--- src/rtl/isqrt_pkg.sv ---
// isqrt_pkg: shared state encoding and rounding
// selectors for the streaming square-root engine.
package isqrt_pkg;

  typedef enum logic [1:0] {
    IDLE = 2'd0,
    CALC = 2'd1,
    FIX  = 2'd2,
    DONE = 2'd3
  } st_t;

  localparam int ROUND_TRUNC   = 0;
  localparam int ROUND_NEAREST = 1;

endpackage

--- src/rtl/isqrt_nr_step.sv ---
// isqrt_nr_step: one non-restoring square-root
// iteration, purely combinational.
module isqrt_nr_step #(
  parameter int N = 16
) (
  input  logic [N+1:0] i_r,
  input  logic [N-1:0] i_q,
  input  logic [1:0]   i_pair,
  output logic [N+1:0] o_r,
  output logic [N-1:0] o_q
);

  logic [N+1:0] w_sh;
  logic [N+1:0] w_sub;
  logic [N+1:0] w_add;

  // The top two bits of r fall off the shift; the
  // signed remainder always fits in N+2 bits.
  assign w_sh  = {i_r[N-1:0], i_pair};
  assign w_sub = {i_q, 2'b01};
  assign w_add = {i_q, 2'b11};

  assign o_r = i_r[N+1] ? w_sh + w_add
                        : w_sh - w_sub;
  assign o_q = {i_q[N-2:0], ~o_r[N+1]};

endmodule

--- src/rtl/isqrt_stream.sv ---
// isqrt_stream: valid/ready integer square root with
// floor remainder, optional rounding and tag passthrough.
module isqrt_stream
  import isqrt_pkg::*;
#(
  parameter int DIN_W = 32,
  parameter int TAG_W = 4,
  parameter int ROUND = ROUND_TRUNC
) (
  input  logic               clk,
  input  logic               reset_n,
  input  logic               in_valid,
  output logic               in_ready,
  input  logic [DIN_W-1:0]   in_data,
  input  logic [TAG_W-1:0]   in_tag,
  output logic               out_valid,
  input  logic               out_ready,
  output logic [DIN_W/2-1:0] out_root,
  output logic [DIN_W/2:0]   out_rem,
  output logic [TAG_W-1:0]   out_tag,
  output logic               busy,
  output logic [1:0]         cstate
);

  localparam int N  = DIN_W / 2;
  localparam int CW = $clog2(N + 1);
  localparam logic [CW-1:0] LAST = CW'(N - 1);

  st_t              r_st;
  logic [DIN_W-1:0] r_x;
  logic [TAG_W-1:0] r_tag;
  logic [N+1:0]     r_r;
  logic [N-1:0]     r_q;
  logic [CW-1:0]    r_cnt;

  logic [N+1:0] w_r;
  logic [N-1:0] w_q;
  logic [N:0]   w_rf;
  logic         w_up;
  logic [N-1:0] w_root;

  isqrt_nr_step #(.N(N)) u_step (
    .i_r   (r_r),
    .i_q   (r_q),
    .i_pair(r_x[DIN_W-1 -: 2]),
    .o_r   (w_r),
    .o_q   (w_q)
  );

  // A negative final remainder is corrected back
  // to the floor remainder; it is never negative after.
  assign w_rf = r_r[N+1] ? r_r[N:0] + {r_q, 1'b1}
                         : r_r[N:0];
  assign w_up = w_rf > {1'b0, r_q};

  assign w_root =
    (ROUND == ROUND_NEAREST && w_up && !(&r_q))
      ? r_q + 1'b1 : r_q;

  assign in_ready = (r_st == IDLE);
  assign busy     = (r_st != IDLE);
  assign cstate   = r_st;

  always_ff @(posedge clk) begin
    if (!reset_n) begin
      r_st      <= IDLE;
      r_x       <= '0;
      r_tag     <= '0;
      r_r       <= '0;
      r_q       <= '0;
      r_cnt     <= '0;
      out_valid <= 1'b0;
      out_root  <= '0;
      out_rem   <= '0;
      out_tag   <= '0;
    end else begin
      unique case (r_st)
        IDLE: begin
          if (in_valid) begin
            r_x   <= in_data;
            r_tag <= in_tag;
            r_r   <= '0;
            r_q   <= '0;
            r_cnt <= '0;
            r_st  <= CALC;
          end
        end
        CALC: begin
          r_r   <= w_r;
          r_q   <= w_q;
          r_x   <= {r_x[DIN_W-3:0], 2'b00};
          r_cnt <= r_cnt + 1'b1;
          if (r_cnt == LAST) r_st <= FIX;
        end
        FIX: begin
          out_root  <= w_root;
          out_rem   <= w_rf;
          out_tag   <= r_tag;
          out_valid <= 1'b1;
          r_st      <= DONE;
        end
        DONE: begin
          if (out_ready) begin
            out_valid <= 1'b0;
            r_st      <= IDLE;
          end
        end
        default: r_st <= IDLE;
      endcase
    end
  end

endmodule

--- config.mk ---
export PLATFORM = asap7
export DESIGN_NAME = isqrt_stream
export DESIGN_NICKNAME = d
export VERILOG_FILES = /design/src/rtl/isqrt_pkg.sv /design/src/rtl/isqrt_nr_step.sv /design/src/rtl/isqrt_stream.sv
export SDC_FILE = /design/constraint.sdc
export NUM_CORES = 1
export LEC_CHECK = 0
export BUFFER_PORTS_ARGS = -buffer_cell BUFx4_ASAP7_75t_R
export CORE_MARGIN = 2
export CORE_UTILIZATION = 55
export CORNER = BC
export CTS_BUF_LIST = BUFx4_ASAP7_75t_R
export DETAILED_ROUTE_END_ITERATION = 16
export GPL_ROUTABILITY_DRIVEN = 0
export MAX_ROUTING_LAYER = M5
export PLACE_DENSITY = 0.76
export SETUP_SLACK_MARGIN = 2.0
export SYNTH_ARGS = -nofsm -noshare
export SYNTH_HDL_FRONTEND = slang
export SYNTH_SLANG_ARGS = --single-unit
--- constraint.sdc ---
# times in ps, capacitances in fF
create_clock -name clk -period 370 [get_ports clk]
set_input_delay 55.5 -clock clk [delete_from_list [all_inputs] [get_ports clk]]
set_output_delay 55.5 -clock clk [all_outputs]
set_load 2 [all_outputs]
==> Word-level counts from Yosys, hierarchy flattened <==
Cells that the tools add are included.
{ "totals": {"ff_bits": 115, "inputBits": 40, "out_inout_bits": 42} }
{ "op_classes": {"add_sub_neg": 4, "eq_ne": 7, "n_mux": 16, "bitwise_logic": 1, "reduce_logical": 8} }
{ "ops": {"columns": ["op", "count"], "rows": [
  ["$pmux W32 S2", 1],
  ["$mux W18", 2],
  ["$pmux W18 S2", 1],
  ["$mux W32", 1],
  ["$pmux W16 S2", 1],
  ["$add A18 B18 Y18", 1],
  ["$sub A18 B18 Y18", 1],
  ["$add A17 B17 Y17", 1],
  ["$mux W17", 1],
  ["$mux W16", 1],
  ["$pmux W5 S2", 1],
  ["$pmux W2 S4", 1],
  ["$mux W2", 3],
  ["$ne A2 B2 Y1 const B", 3],
  ["$reduce_and A2 Y1", 3],
  ["$reduce_bool A2 Y1", 3],
  ["$add A5 B1 Y5 const B", 1],
  ["$eq A5 B4 Y1 const B", 1],
  ["$mux W5", 1],
  ["$eq A2 B2 Y1 const B", 2],
  ["$reduce_and A3 Y1", 1],
  ["$eq A2 B1 Y1 const B", 1],
  ["$logic_not A2 Y1", 1],
  ["$pmux W1 S2", 1],
  ["other kinds (2)", 2]
]} }

==> Logic depth before layout (Yosys ltp) <==
Gate-level depths: netlist of the first run.
{ "depth": {"word_depth": 4, "depth_mapped": 13, "ltp_nobuf": 12} }

==> By module <==
From an unflattened synthesis of the first run, not the netlist that was laid out.
{ "unflattened": {"cells_unflattened": 961, "area_unflattened_um2": 117.646} }
{ "by_module_without_submodules": {"columns": ["module", "instances", "cells_per_inst", "area_each_um2", "seq_area_each_um2"], "rows": [
  ["isqrt_stream", 1, 726, 91.198, 33.534],
  ["isqrt_nr_step", 1, 235, 26.448, 0.000]
]} }

==> Worst setup path after synthesis of the first run <==
No wires, ideal clock.
{ "synth_timing": {"path_type": "register -> register", "start": "register r_r[17]", "end": "register r_r[15]", "t_arrival_ps": 305.2, "path_slack_ps": 49.7, "path_stages_with_launch": 14, "n_path_buf": 1, "period_less_slack_ps": 320.3, "path_cell_list": "DFFHQNx1 > BUFx6f > XOR2x2 > INVx1 > FAx1 > AND2x2 > MAJx2 > INVx1 > AO32x2 > AOI211x1 > OR3x1 > OAI21x1 > AND4x1 > OA31x2"} }
{ "synth_via": {"elab_chain_len": 2} }
{ "synth_rtl": {"columns": ["element", "line_no", "rtl"], "rows": [
  ["from (decl)", "isqrt_stream.sv:32", "logic [N+1:0] r_r;"],
  ["from (signal assigned)", "isqrt_stream.sv:89", "r_r <= w_r;"],
  ["$mux W18", "isqrt_nr_step.sv:23", "assign o_r = i_r[N+1] ? w_sh + w_add"],
  ["$pmux W18 S2", "isqrt_stream.sv:77", "unique case (r_st)"]
]} }
Every way passes these cells.
A chain may end at the register's enable or synchronous reset.

==> Worst setup path after layout of the first run <==
{ "layout_timing": {"start": "register r_q[0]", "end": "register r_r[17]"} }
{ "layout_via": {"elab_chain_len": 3, "word_cells_on_any_way": 4, "cone_classes": "add/sub: 2; mux: 2"} }
{ "layout_rtl": {"columns": ["element", "line_no", "rtl"], "rows": [
  ["from (decl)", "isqrt_stream.sv:33", "logic [N-1:0] r_q;"],
  ["from (signal assigned)", "isqrt_stream.sv:90", "r_q <= w_q;"],
  ["$sub A18 B18 Y18 or $add A18 B18 Y18 (tied branches)", "isqrt_nr_step.sv:24, isqrt_nr_step.sv:23", null],
  ["$mux W18 *", "isqrt_nr_step.sv:23", null],
  ["$pmux W18 S2 *", "isqrt_stream.sv:77", null]
]} }
Mark *: on every way between the ends. The rest lies on a longest branch, timed or not.

==> impl_results.md, run 1 <==
* Worst Path Max Fanout at 7
* Syn avg cell area at 0.129 um^2
* Slew @ Worst Pin at 132 ps
* Site row count at 52
* Global Route Usage Sum at 0.105
* Residual DRC count at 0
* Inserted Diodes at 0
* Max cap viols at 0
* CTS Hold Bufs at 0
* Ys async rst share at 0
* DP HPWL at 1.59 mm
* Worst Setup Start Kind: flop
* PD cells at 15,100 nW/um^2
* Unique masters post-synth at 43
* # Post-CTS Setup Buffers at 0
* Clk slew on worst S/H paths at 19 ps
* Reg2reg path depth at 12
* RSZ-0062 raised after global routing: false
* Global route overflow at 0
* Crit Path Class: reg -> reg
* DR pass1 iterations at 6
* Post-route antenna net violation count at 0
* Primary FF master, synth: DFFHQNx1
* Flops & latches, synth at 115
* Largest stage delay, worst path at 48 ps
* VDD IR max at 4.74 mV
* First-pass GRT wire length at 3.61 mm
* Setup TNS at 0 ps
* Vias in the first global route at 7,082
* FILL cells at 1,054
* Die width at 18.4 um
* Post-Route WL at 2.27 mm
* Max clock buf depth at 2
* Tcrit/Tclk final at 0.836
* Final hold violations at 0
* Vias per std cell at 7.65
* Yosys Warn Count at 1
* P_leak at 0.0832 uW
* Worst Path Arrival at 356 ps
* Clk root buf: BUFx4
* Crit-path cells: XOR2x2 > INVx1 > FAx1 > BUFx3 > NOR2x1 > MAJx2 > OA31x2 > AOI221x1 > OR3x1 > OAI21x1 > AND3x1 > OA31x2
* Required @ worst endpoint at 417 ps
* Initial DRC Count at 214
* Crit path top cell by count: OA31x2
* Initial Util at 0.567
* # setup viols final at 0
* Core Box Area at 200 um^2
* Skew final at 3.83 ps
* Post-Syn Area at 113 um^2
* Post-Syn Instances at 878
* Drt wl/cell at 2.20 um
* Hold crit path type: in -> reg
* Post-synthesis sequential area ratio at 0.296
* Post_cts resized at 0
* Synthesized Nets at 920
* Final #Nets at 956
* Fin util at 0.618
* CTS tree: built
* Num CTS Buffers at 17
* Area delta synth->final at 8.99%
* Placed cells at 999
* Status: finished, final reports clean
* Slew headroom at 0.588
* # IOs at 82
* Worst hold path cell count at 2
* Final min period at 309 ps
* Slowest cell on crit path: DFFHQNx1
* Port Buffers at 81
* Die height at 18.4 um
* Vias at 7,883
* Worst setup EP type: flop
* Peak Freq at 3230 MHz
* Share of layout cells above drive strength 1 at 0.475
* Largest net degree at the start of global routing at 90
* Final cell count without fillers at 1,031
* Die area at 337 um^2
* H-tree Lvls at 4
* Worst-Skew Late Latency at 56 ps
* CTS sink cnt at 115
* Slew Limit Fails at 0
kinds of logic (layout without fill, tap and decap cells):
| family | Yosys count | count (layout) | share of synthesized area |
|---|---|---|---|
| compound gates | 284 | 284 | 0.316 |
| xor+xnor | 76 | 76 | 0.108 |
| fa+ha+maj | 22 | 22 | 0.0267 |
| buf+inv | 173 | 222 | 0.0904 |
| flops | 115 | 115 | 0.296 |
| simple gates | 208 | 208 | 0.163 |
flip-flops by register name, summed over array words and instances (netlist names):
| register | flops |
|---|---|
| r_x | 32 |
| r_r | 18 |
| out_rem | 17 |
| out_root | 16 |
| r_q | 16 |
| r_cnt | 5 |
| out_tag | 4 |
| r_tag | 4 |
| cstate | 2 |
| out_valid | 1 |
critical path: cells and delay by family (launching register included):
| kind | cells | cell delay, ps |
|---|---|---|
| buf+inv | 2 | 32 |
| fa+ha+maj | 2 | 39 |
| simple gates | 3 | 65 |
| xor+xnor | 1 | 26 |
| compound gates | 4 | 86 |
| flops | 1 | 48 |
cell usage in the layout, fill, tap and decap left out, types with 10 or more instances in the layout:
| cell type | instances |
|---|---|
| DFFHQNx1 | 115 |
| BUFx4 | 99 |
| INVx1 | 94 |
| OA211x2 | 93 |
| AND2x2 | 64 |
| NAND2x1 | 64 |
| XNOR2x2 | 48 |
| AO21x1 | 41 |
| AOI211x1 | 36 |
| AO32x1 | 29 |
| OA21x2 | 28 |
| XOR2x2 | 25 |
| AND3x1 | 23 |
| MAJx2 | 20 |
| OR3x1 | 18 |
| OR2x2 | 15 |
| NOR2x1 | 13 |
| BUFx3 | 13 |
| OAI22x1 | 11 |
| OAI21x1 | 10 |
cells in the mapped netlist (6+ instances only):
library cell | instances | area (um^2)
AO21x1 | 41 | 3.59
AO32x1 | 29 | 3.38
AOI21x1 | 7 | 0.816
NAND2x1 | 65 | 5.69
DFFHQNx1 | 115 | 33.5
OAI22x1 | 11 | 1.60
AND4x1 | 6 | 0.612
NOR2x1 | 13 | 1.14
OAI21x1 | 10 | 1.17
INVx1 | 94 | 4.11
AND2x2 | 64 | 5.60
OA211x2 | 93 | 10.8
XOR2x2 | 25 | 4.01
OA21x2 | 28 | 2.86
OR3x1 | 18 | 1.57
MAJx2 | 20 | 2.62
XNOR2x2 | 48 | 7.70
AND3x1 | 23 | 2.01
AOI211x1 | 36 | 6.30
OR2x2 | 15 | 1.31
BUFx2 | 70 | 5.10
routing by layer:
metal  GRT usage  vias to the layer above  wire length (um)
M6             -                        0                 0
M2         0.190                     4240               907
M5        0.0254                        0                77
M7             -                        -                 0
M3         0.151                      442              1050
M4        0.0280                       63               240
M1             -                     3138                 -
power by group:
group | switching [uW] | leakage, uW | internal, uW
logic | 416 | 0.0621 | 479
registers | 76.8 | 0.0188 | 532
clock network | 217 | 0.00236 | 141
per-stage QoR:
stage / hold slack (ps) / instance area (um^2) / setup WS, ps / power [uW]
final: 23.2 / 124 / 60.7 / 1860
after global routing: 18.6 / 124 / 50.9 / 1920
after CTS: 21.1 / 124 / 62.6 / 1860
after detailed placement: 39.2 / 120 / 61.0 / 1510
after global placement: 39.3 / 120 / 63.5 / 1510
after floorplan: 38.2 / 113 / 49.7 / 1450
path summary, 6_finish.rpt:
check | end | slack [ps] | from
setup / recovery | r_r[17] | 61 | r_q[0]
hold / removal | r_tag[2] | 23 | in_tag[2]
setup reg to reg | r_r[17] | 61 | r_q[0]
hold reg to reg | r_x[14] | 40 | r_x[14]
layout make-up:
class	instances	area, um^2	area share
well taps	104	3.03	0.0245
flip-flops and latches	115	33.5	0.271
clock inverters	14	1.71	0.0138
repair buffers	96	9.70	0.0784
multi-input cells	590	69.7	0.564
clock buffers	18	1.84	0.0149
inverters	94	4.11	0.0333
No activity file was read; power rests on OpenSTA's default activity.
==> run 2, diff against run 1 <==
PLACE_DENSITY = 0.79   (was 0.76)
clock period = 263 ps   (was 370 ps; I/O delays follow)
==> impl_results.md, run 2 (synthesis results as in run 1) <==
* Status: finished, violations left
* Failing checks: negative setup slack
* Routed wl M4 at 252 um
* Drt wl/cell at 2.07 um
* Worst setup path startpoint: r_q[0]
* Worst R2R Start: r_q[0]
* Inserted Diodes at 0
* Vias at 8,456
* Highest-count cells in the layout ignoring fill and taps: DFFHQNx1 (113), BUFx3 (108), BUFx4 (102), OA211x2 (93), INVx1 (88)
* H-tree Lvls at 4
* Max clock buf depth at 2
* Top reg by flops: r_x
* VDD IR max at 8.58 mV
* Worst Setup Start Kind: flop
* Vias per std cell at 7.40
* Area delta synth->final at 18.6%
* CTS tree: built
* Num CTS Buffers at 17
* Post-Route WL at 2.36 mm
* Final hold violations at 0
* Skew final at 5.79 ps
* PD cells at 21,700 nW/um^2
* # IOs at 82
* Hold crit path type: in -> reg
* Required @ worst endpoint at 316 ps
* FILL cells at 1,011
* Die area at 337 um^2
* Critical path endpoint: out_rem[12]
* Die width at 18.4 um
* First-pass GRT wire length at 3.80 mm
* Min setup slack post-route at -20.5 ps
* Post-route antenna net violation count at 0
* Cell family with most CP delay: compound AO/OA/AOI/OAI gates
* Tcrit/Tclk final at 1.08
* Final cell count without fillers at 1,143
* M3 wire length at 1.13 mm
* Die height at 18.4 um
* Reg2reg path depth at 12
* Crit Path Class: reg -> reg
* Crit path top cell by count: OA211x2
* Largest stage delay, worst path at 43 ps
* P_leak at 0.0990 uW
* Total Power at 2920 uW
* Max reg flops at 32
* Share of layout cells above drive strength 1 at 0.543
* Core Box Area at 200 um^2
* Clk slew on worst S/H paths at 19 ps
* Worst Path Arrival at 336 ps
* RSZ-0062 raised after global routing: true
* Port Buffers at 81
* CP Buf/Inv Count at 2
* Slew @ Worst Pin at 106 ps
* Global Route Usage Sum at 0.109
* Hold wc startpoint: in_tag[1]
* Worst Path Max Fanout at 3
* Crit-path cells: BUFx3 > INVx3 > FAx1 > MAJx2 > OAI22x1 > OA211x2 > AOI211x1 > OA21x2 > XOR2x2 > AND2x2 > XNOR2x2 > OA211x2
* Initial DRC Count at 241
* Max cap viols at 0
* Commonest non-fill, non-tap cell in the layout: DFFHQNx1
* Site row count at 52
* Worst setup EP type: flop
* Worst R2R End: out_rem[12]
* Final #Nets at 1,068
* Residual DRC count at 0
* DR pass1 iterations at 4
* Largest net degree at the start of global routing at 49
* Worst-Skew Late Latency at 57 ps
* Slowest cell on crit path: DFFHQNx1
* DR top layer: M5
* Peak Freq at 3530 MHz
* Initial Util at 0.567
* Top Registers: r_x: 32 flops, r_r: 18 flops, out_rem: 17 flops
* Vias in the first global route at 7,695
* Worst path depth at 12
* Flop-to-flop setup slack at -21 ps
* # setup viols final at 17
* Slew Limit Fails at 0
* Clk root buf: BUFx4
* Placed cells at 1,092
* Global route overflow at 0
* Slew headroom at 0.668
* DP HPWL at 1.73 mm
* Final min period at 284 ps
* M2 WL at 914 um
* CTS sink cnt at 115
==> run 2: changes by cell type in the layout (fill, tap and decap cells not counted), sizes merged <==
cell,delta
CKINVDC,-2
BUF,+114
==> run 2: worst min path at each step <==
stage | end | slack [ps] | cells past startpoint
6_report | r_tag[1] | 7 | 2
5_1_grt | r_tag[1] | 3 | 2
4_1_cts | r_tag[1] | 6 | 2
3_5_place_dp | r_x[27] | 39 | 1
3_3_place_gp | r_x[12] | 39 | 1
2_1_floorplan | r_x[10] | 38 | 1
==> run 2: timing repair <==
item | in CTS | in global routing
hold buffers | 0 | 0
setup buffers | 10 | 9
pin swaps | 29 | 40
cloned | 2 | 0
setup endpoints to repair | 19 | 21
gates resized for setup | 13 | 9
==> run 2: worst register-to-register path: cells and delay by family (launching register included) <==
family,cells,stage delay (ps)
flops,1,43
compound gates,5,101
fa+ha+maj,2,50
xor+xnor,2,49
simple gates,1,15
buf+inv,2,25
==> run 2: final cells by class <==
type / count / area [um^2] / share of cell area
multi-input cells: 590 / 70.0 / 0.520
flip-flops and latches: 115 / 33.6 / 0.250
repair buffers: 208 / 20.6 / 0.153
inverters: 94 / 4.26 / 0.0316
well taps: 104 / 3.03 / 0.0225
clock buffers: 20 / 2.04 / 0.0152
clock inverters: 12 / 1.04 / 0.00770
==> run 2: stage by stage <==
stage	setup WS, ps	util	hold slack (ps)	area [um^2]	TNS (ps)
3_5_place_dp	-30.1	0.644	39.3	129	-351
2_1_floorplan	-56.5	-	38.2	114	-341
5_1_grt	-30.2	0.672	3.18	135	-335
4_1_cts	-23.3	0.667	5.51	134	-202
3_3_place_gp	-25.9	0.644	39.4	129	-296
6_report	-20.5	0.672	6.80	135	-205
==> run 2: per-layer routing <==
layer	vias to the layer above	global-route usage
M1	3362	-
M2	4559	0.196
M3	471	0.163
M4	64	0.0272
M5	0	0.0221
M6	0	-
M7	-	-
==> run 2: power by group <==
group	total, uW	switching, uW	internal [uW]
logic	1620	711	905
registers	805	56.3	749
clock network	496	288	207
==> run 3, diff against run 2 <==
ABC_AREA = 1   (was unset)
ABC_CLOCK_PERIOD_IN_PS = 263   (was unset)
SETUP_SLACK_MARGIN = unset   (was 2.0)
==> impl_results.md, run 3 <==
* Top cells by area, synth: DFFHQNx1 (30%), OA21x2 (11%), AO21x1 (7.2%), AOI21x1 (6.9%), XOR2x2 (6.2%)
* Hold crit path type: in -> reg
* GR Util M2 at 0.193
* CTS sink cnt at 115
* P_leak at 0.0843 uW
* Worst Path Arrival at 297 ps
* Crit-path cells: BUFx6f > XNOR2x2 > FAx1 > INVx1 > NAND3x1 > OAI21x1 > NAND2x2 > AOI21x1 > NOR2x1 > XOR2x2 > NAND2x1 > AOI21x1
* Primary FF master, synth: DFFHQNx1
* Synthesized Nets at 997
* Gate power share at 0.633
* GR Layer Usage M3 at 0.170
* Tcrit/Tclk final at 0.971
* CTS tree: built
* Reg2reg path depth at 12
* Slew @ Worst Pin at 116 ps
* Post-Route WL at 2.28 mm
* CTS Hold Bufs at 0
* Slew headroom at 0.637
* Ys async rst share at 0
* Internal at 2060 uW
* H-tree Lvls at 4
* Worst setup EP type: flop
* Post-Syn Instances at 955
* Initial Util at 0.559
* Max cap viols at 0
* DP HPWL at 1.72 mm
* Final hold violations at 0
* Flops & latches, synth at 115
* Yosys Warn Count at 1
* RSZ-0062 raised after global routing: false
* Sequential Power Share at 0.240
* Worst Setup Start Kind: flop
* Drt wl/cell at 1.99 um
* Final Cell Area at 124 um^2
* Fin util at 0.623
* Die width at 18.2 um
* Clk slew on worst S/H paths at 17 ps
* P_sw at 1770 uW
* Port Buffers at 81
* Commonest non-fill, non-tap cell in the layout: INVx1
* Slowest cell on crit path: DFFHQNx1
* Crit path top cell by count: AOI21x1
* Worst path depth at 12
* Skew final at 4.90 ps
* Final min period at 255 ps
* Vias per std cell at 7.06
* Dominant cell type by area after synthesis: DFFHQNx1
* Peak Freq at 3920 MHz
* Switching Share at 0.462
* M3 wire length at 1.11 mm
* PD cells at 30,900 nW/um^2
* Num CTS Buffers at 17
* Post-synth top area share at 0.302
* Top reg by flops: r_x
* Vias at 8,078
* CP Buf/Inv Count at 2
* Vias in the first global route at 7,388
* Post-synth top cells: INVx1 (157), OA21x2 (118), DFFHQNx1 (115)
* Largest stage delay, worst path at 43 ps
* Die area at 331 um^2
* Most frequent cell after synthesis: INVx1
* Area delta synth->final at 11.5%
* Setup TNS at 0 ps
* Syn avg cell area at 0.116 um^2
* Routed wl M4 at 208 um
* First-pass GRT wire length at 3.64 mm
* Inserted Diodes at 0
* Core Box Area at 199 um^2
* Cell family with most CP delay: XOR/XNOR gates
* Most Crowded Layer GR: M2
* # IOs at 82
* Die height at 18.2 um
* # setup viols final at 0
* Highest-count cells in the layout ignoring fill and taps: INVx1 (156), OA21x2 (118), DFFHQNx1 (115), BUFx4 (100), AO21x1 (91)
* Site row count at 52
* Crit Path Class: reg -> reg
* Max reg flops at 32
* Top Registers: r_x: 32 flops, r_r: 18 flops, out_rem: 17 flops
* Initial DRC Count at 179
* VDD IR max at 10.2 mV
* Slew Limit Fails at 0
* Residual DRC count at 0
* Max clock buf depth at 2
* Global route overflow at 0
* Grt M4 use at 0.0240
* Status: finished, final reports clean
* M2 WL at 887 um
* Required @ worst endpoint at 305 ps
* Final #Nets at 1,069
* Unique masters post-synth at 36
* Clock Power Share at 0.127
* DR pass1 iterations at 5
* Share of layout cells above drive strength 1 at 0.377
* Clk root buf: BUFx4
* Post-Syn Area at 111 um^2
* Global Route Usage Sum at 0.110
* Worst hold path cell count at 2
* Worst-Skew Late Latency at 56 ps
* Post-route antenna net violation count at 0
* Worst Path Max Fanout at 11
* Largest net degree at the start of global routing at 52
* Post-synthesis sequential area ratio at 0.302
* Cell area after placement at 121 um^2
[run 3: cell count changes in the layout (fill, tap and decap cells not counted), moves of 25 or more]
cell,before,now
INVx1,88,156
OA21x2,28,118
OA211x2,93,13
NOR2x1,13,52
BUFx3,108,25
XNOR2x2,48,9
AOI211x1,36,0
OAI21x1,10,35
AOI21x1,7,66
AO21x1,41,91
[run 3: cell families (layout without fill, tap and decap cells)]
logic type | count (synthesis) | count (layout) | share of synthesized area
simple gates | 217 | 217 | 0.180
xor+xnor | 55 | 55 | 0.0799
fa+ha+maj | 4 | 4 | 0.00604
flops | 115 | 115 | 0.302
compound gates | 346 | 346 | 0.327
buf+inv | 218 | 303 | 0.105
[run 3: power groups by stage]
stage	clock network, uW	registers (uW)	logic (uW)
6_report	487	917	2420
4_1_cts	492	915	2410
2_1_floorplan	0	908	2220
3_5_place_dp	0	940	2400
5_1_grt	513	921	2530
3_3_place_gp	0	939	2380
[run 3: through the flow]
step / setup slack, ps / hold slack, ps / std cells / power (uW)
CTS: 2.23 / 9.61 / 1144 / 3820
detailed placement: 10.6 / 41.8 / 1112 / 3350
global placement: 12.1 / 41.3 / 1112 / 3320
global route: 0.267 / 8.12 / 1144 / 3960
floorplan: 5.35 / 39.8 / 955 / 3130
finish: 7.59 / 11.1 / 1144 / 3830
[run 3: layer usage]
metal | up-vias | share of wire
M3 | 428 | 0.49
M4 | 56 | 0.091
M7 | - | 0
M2 | 4341 | 0.39
M6 | 0 | 0
M5 | 0 | 0.033
M1 | 3253 | -
[run 3: cell type report]
cell class | count | area, um^2
inverters | 159 | 7.00
multi-input cells | 622 | 65.8
clock inverters | 13 | 1.08
repair buffers | 112 | 11.3
flip-flops and latches | 115 | 33.5
well taps | 104 | 3.03
fillers | 1055 | 74.9
clock buffers | 19 | 1.94
[run 3: worst paths after layout]
check	from	endpoint	slack, ps
worst max-delay path	r_r[17]	r_r[11]	8
worst min-delay path	in_valid	cstate[0]	11
worst max register to register	r_r[17]	r_r[11]	8
worst min register to register	r_cnt[1]	r_cnt[1]	42
[run 3: repair_timing]
action	4_1_cts	5_1_grt
setup buffers	0	1
setup endpoints to repair	0	3
resized for setup	0	0
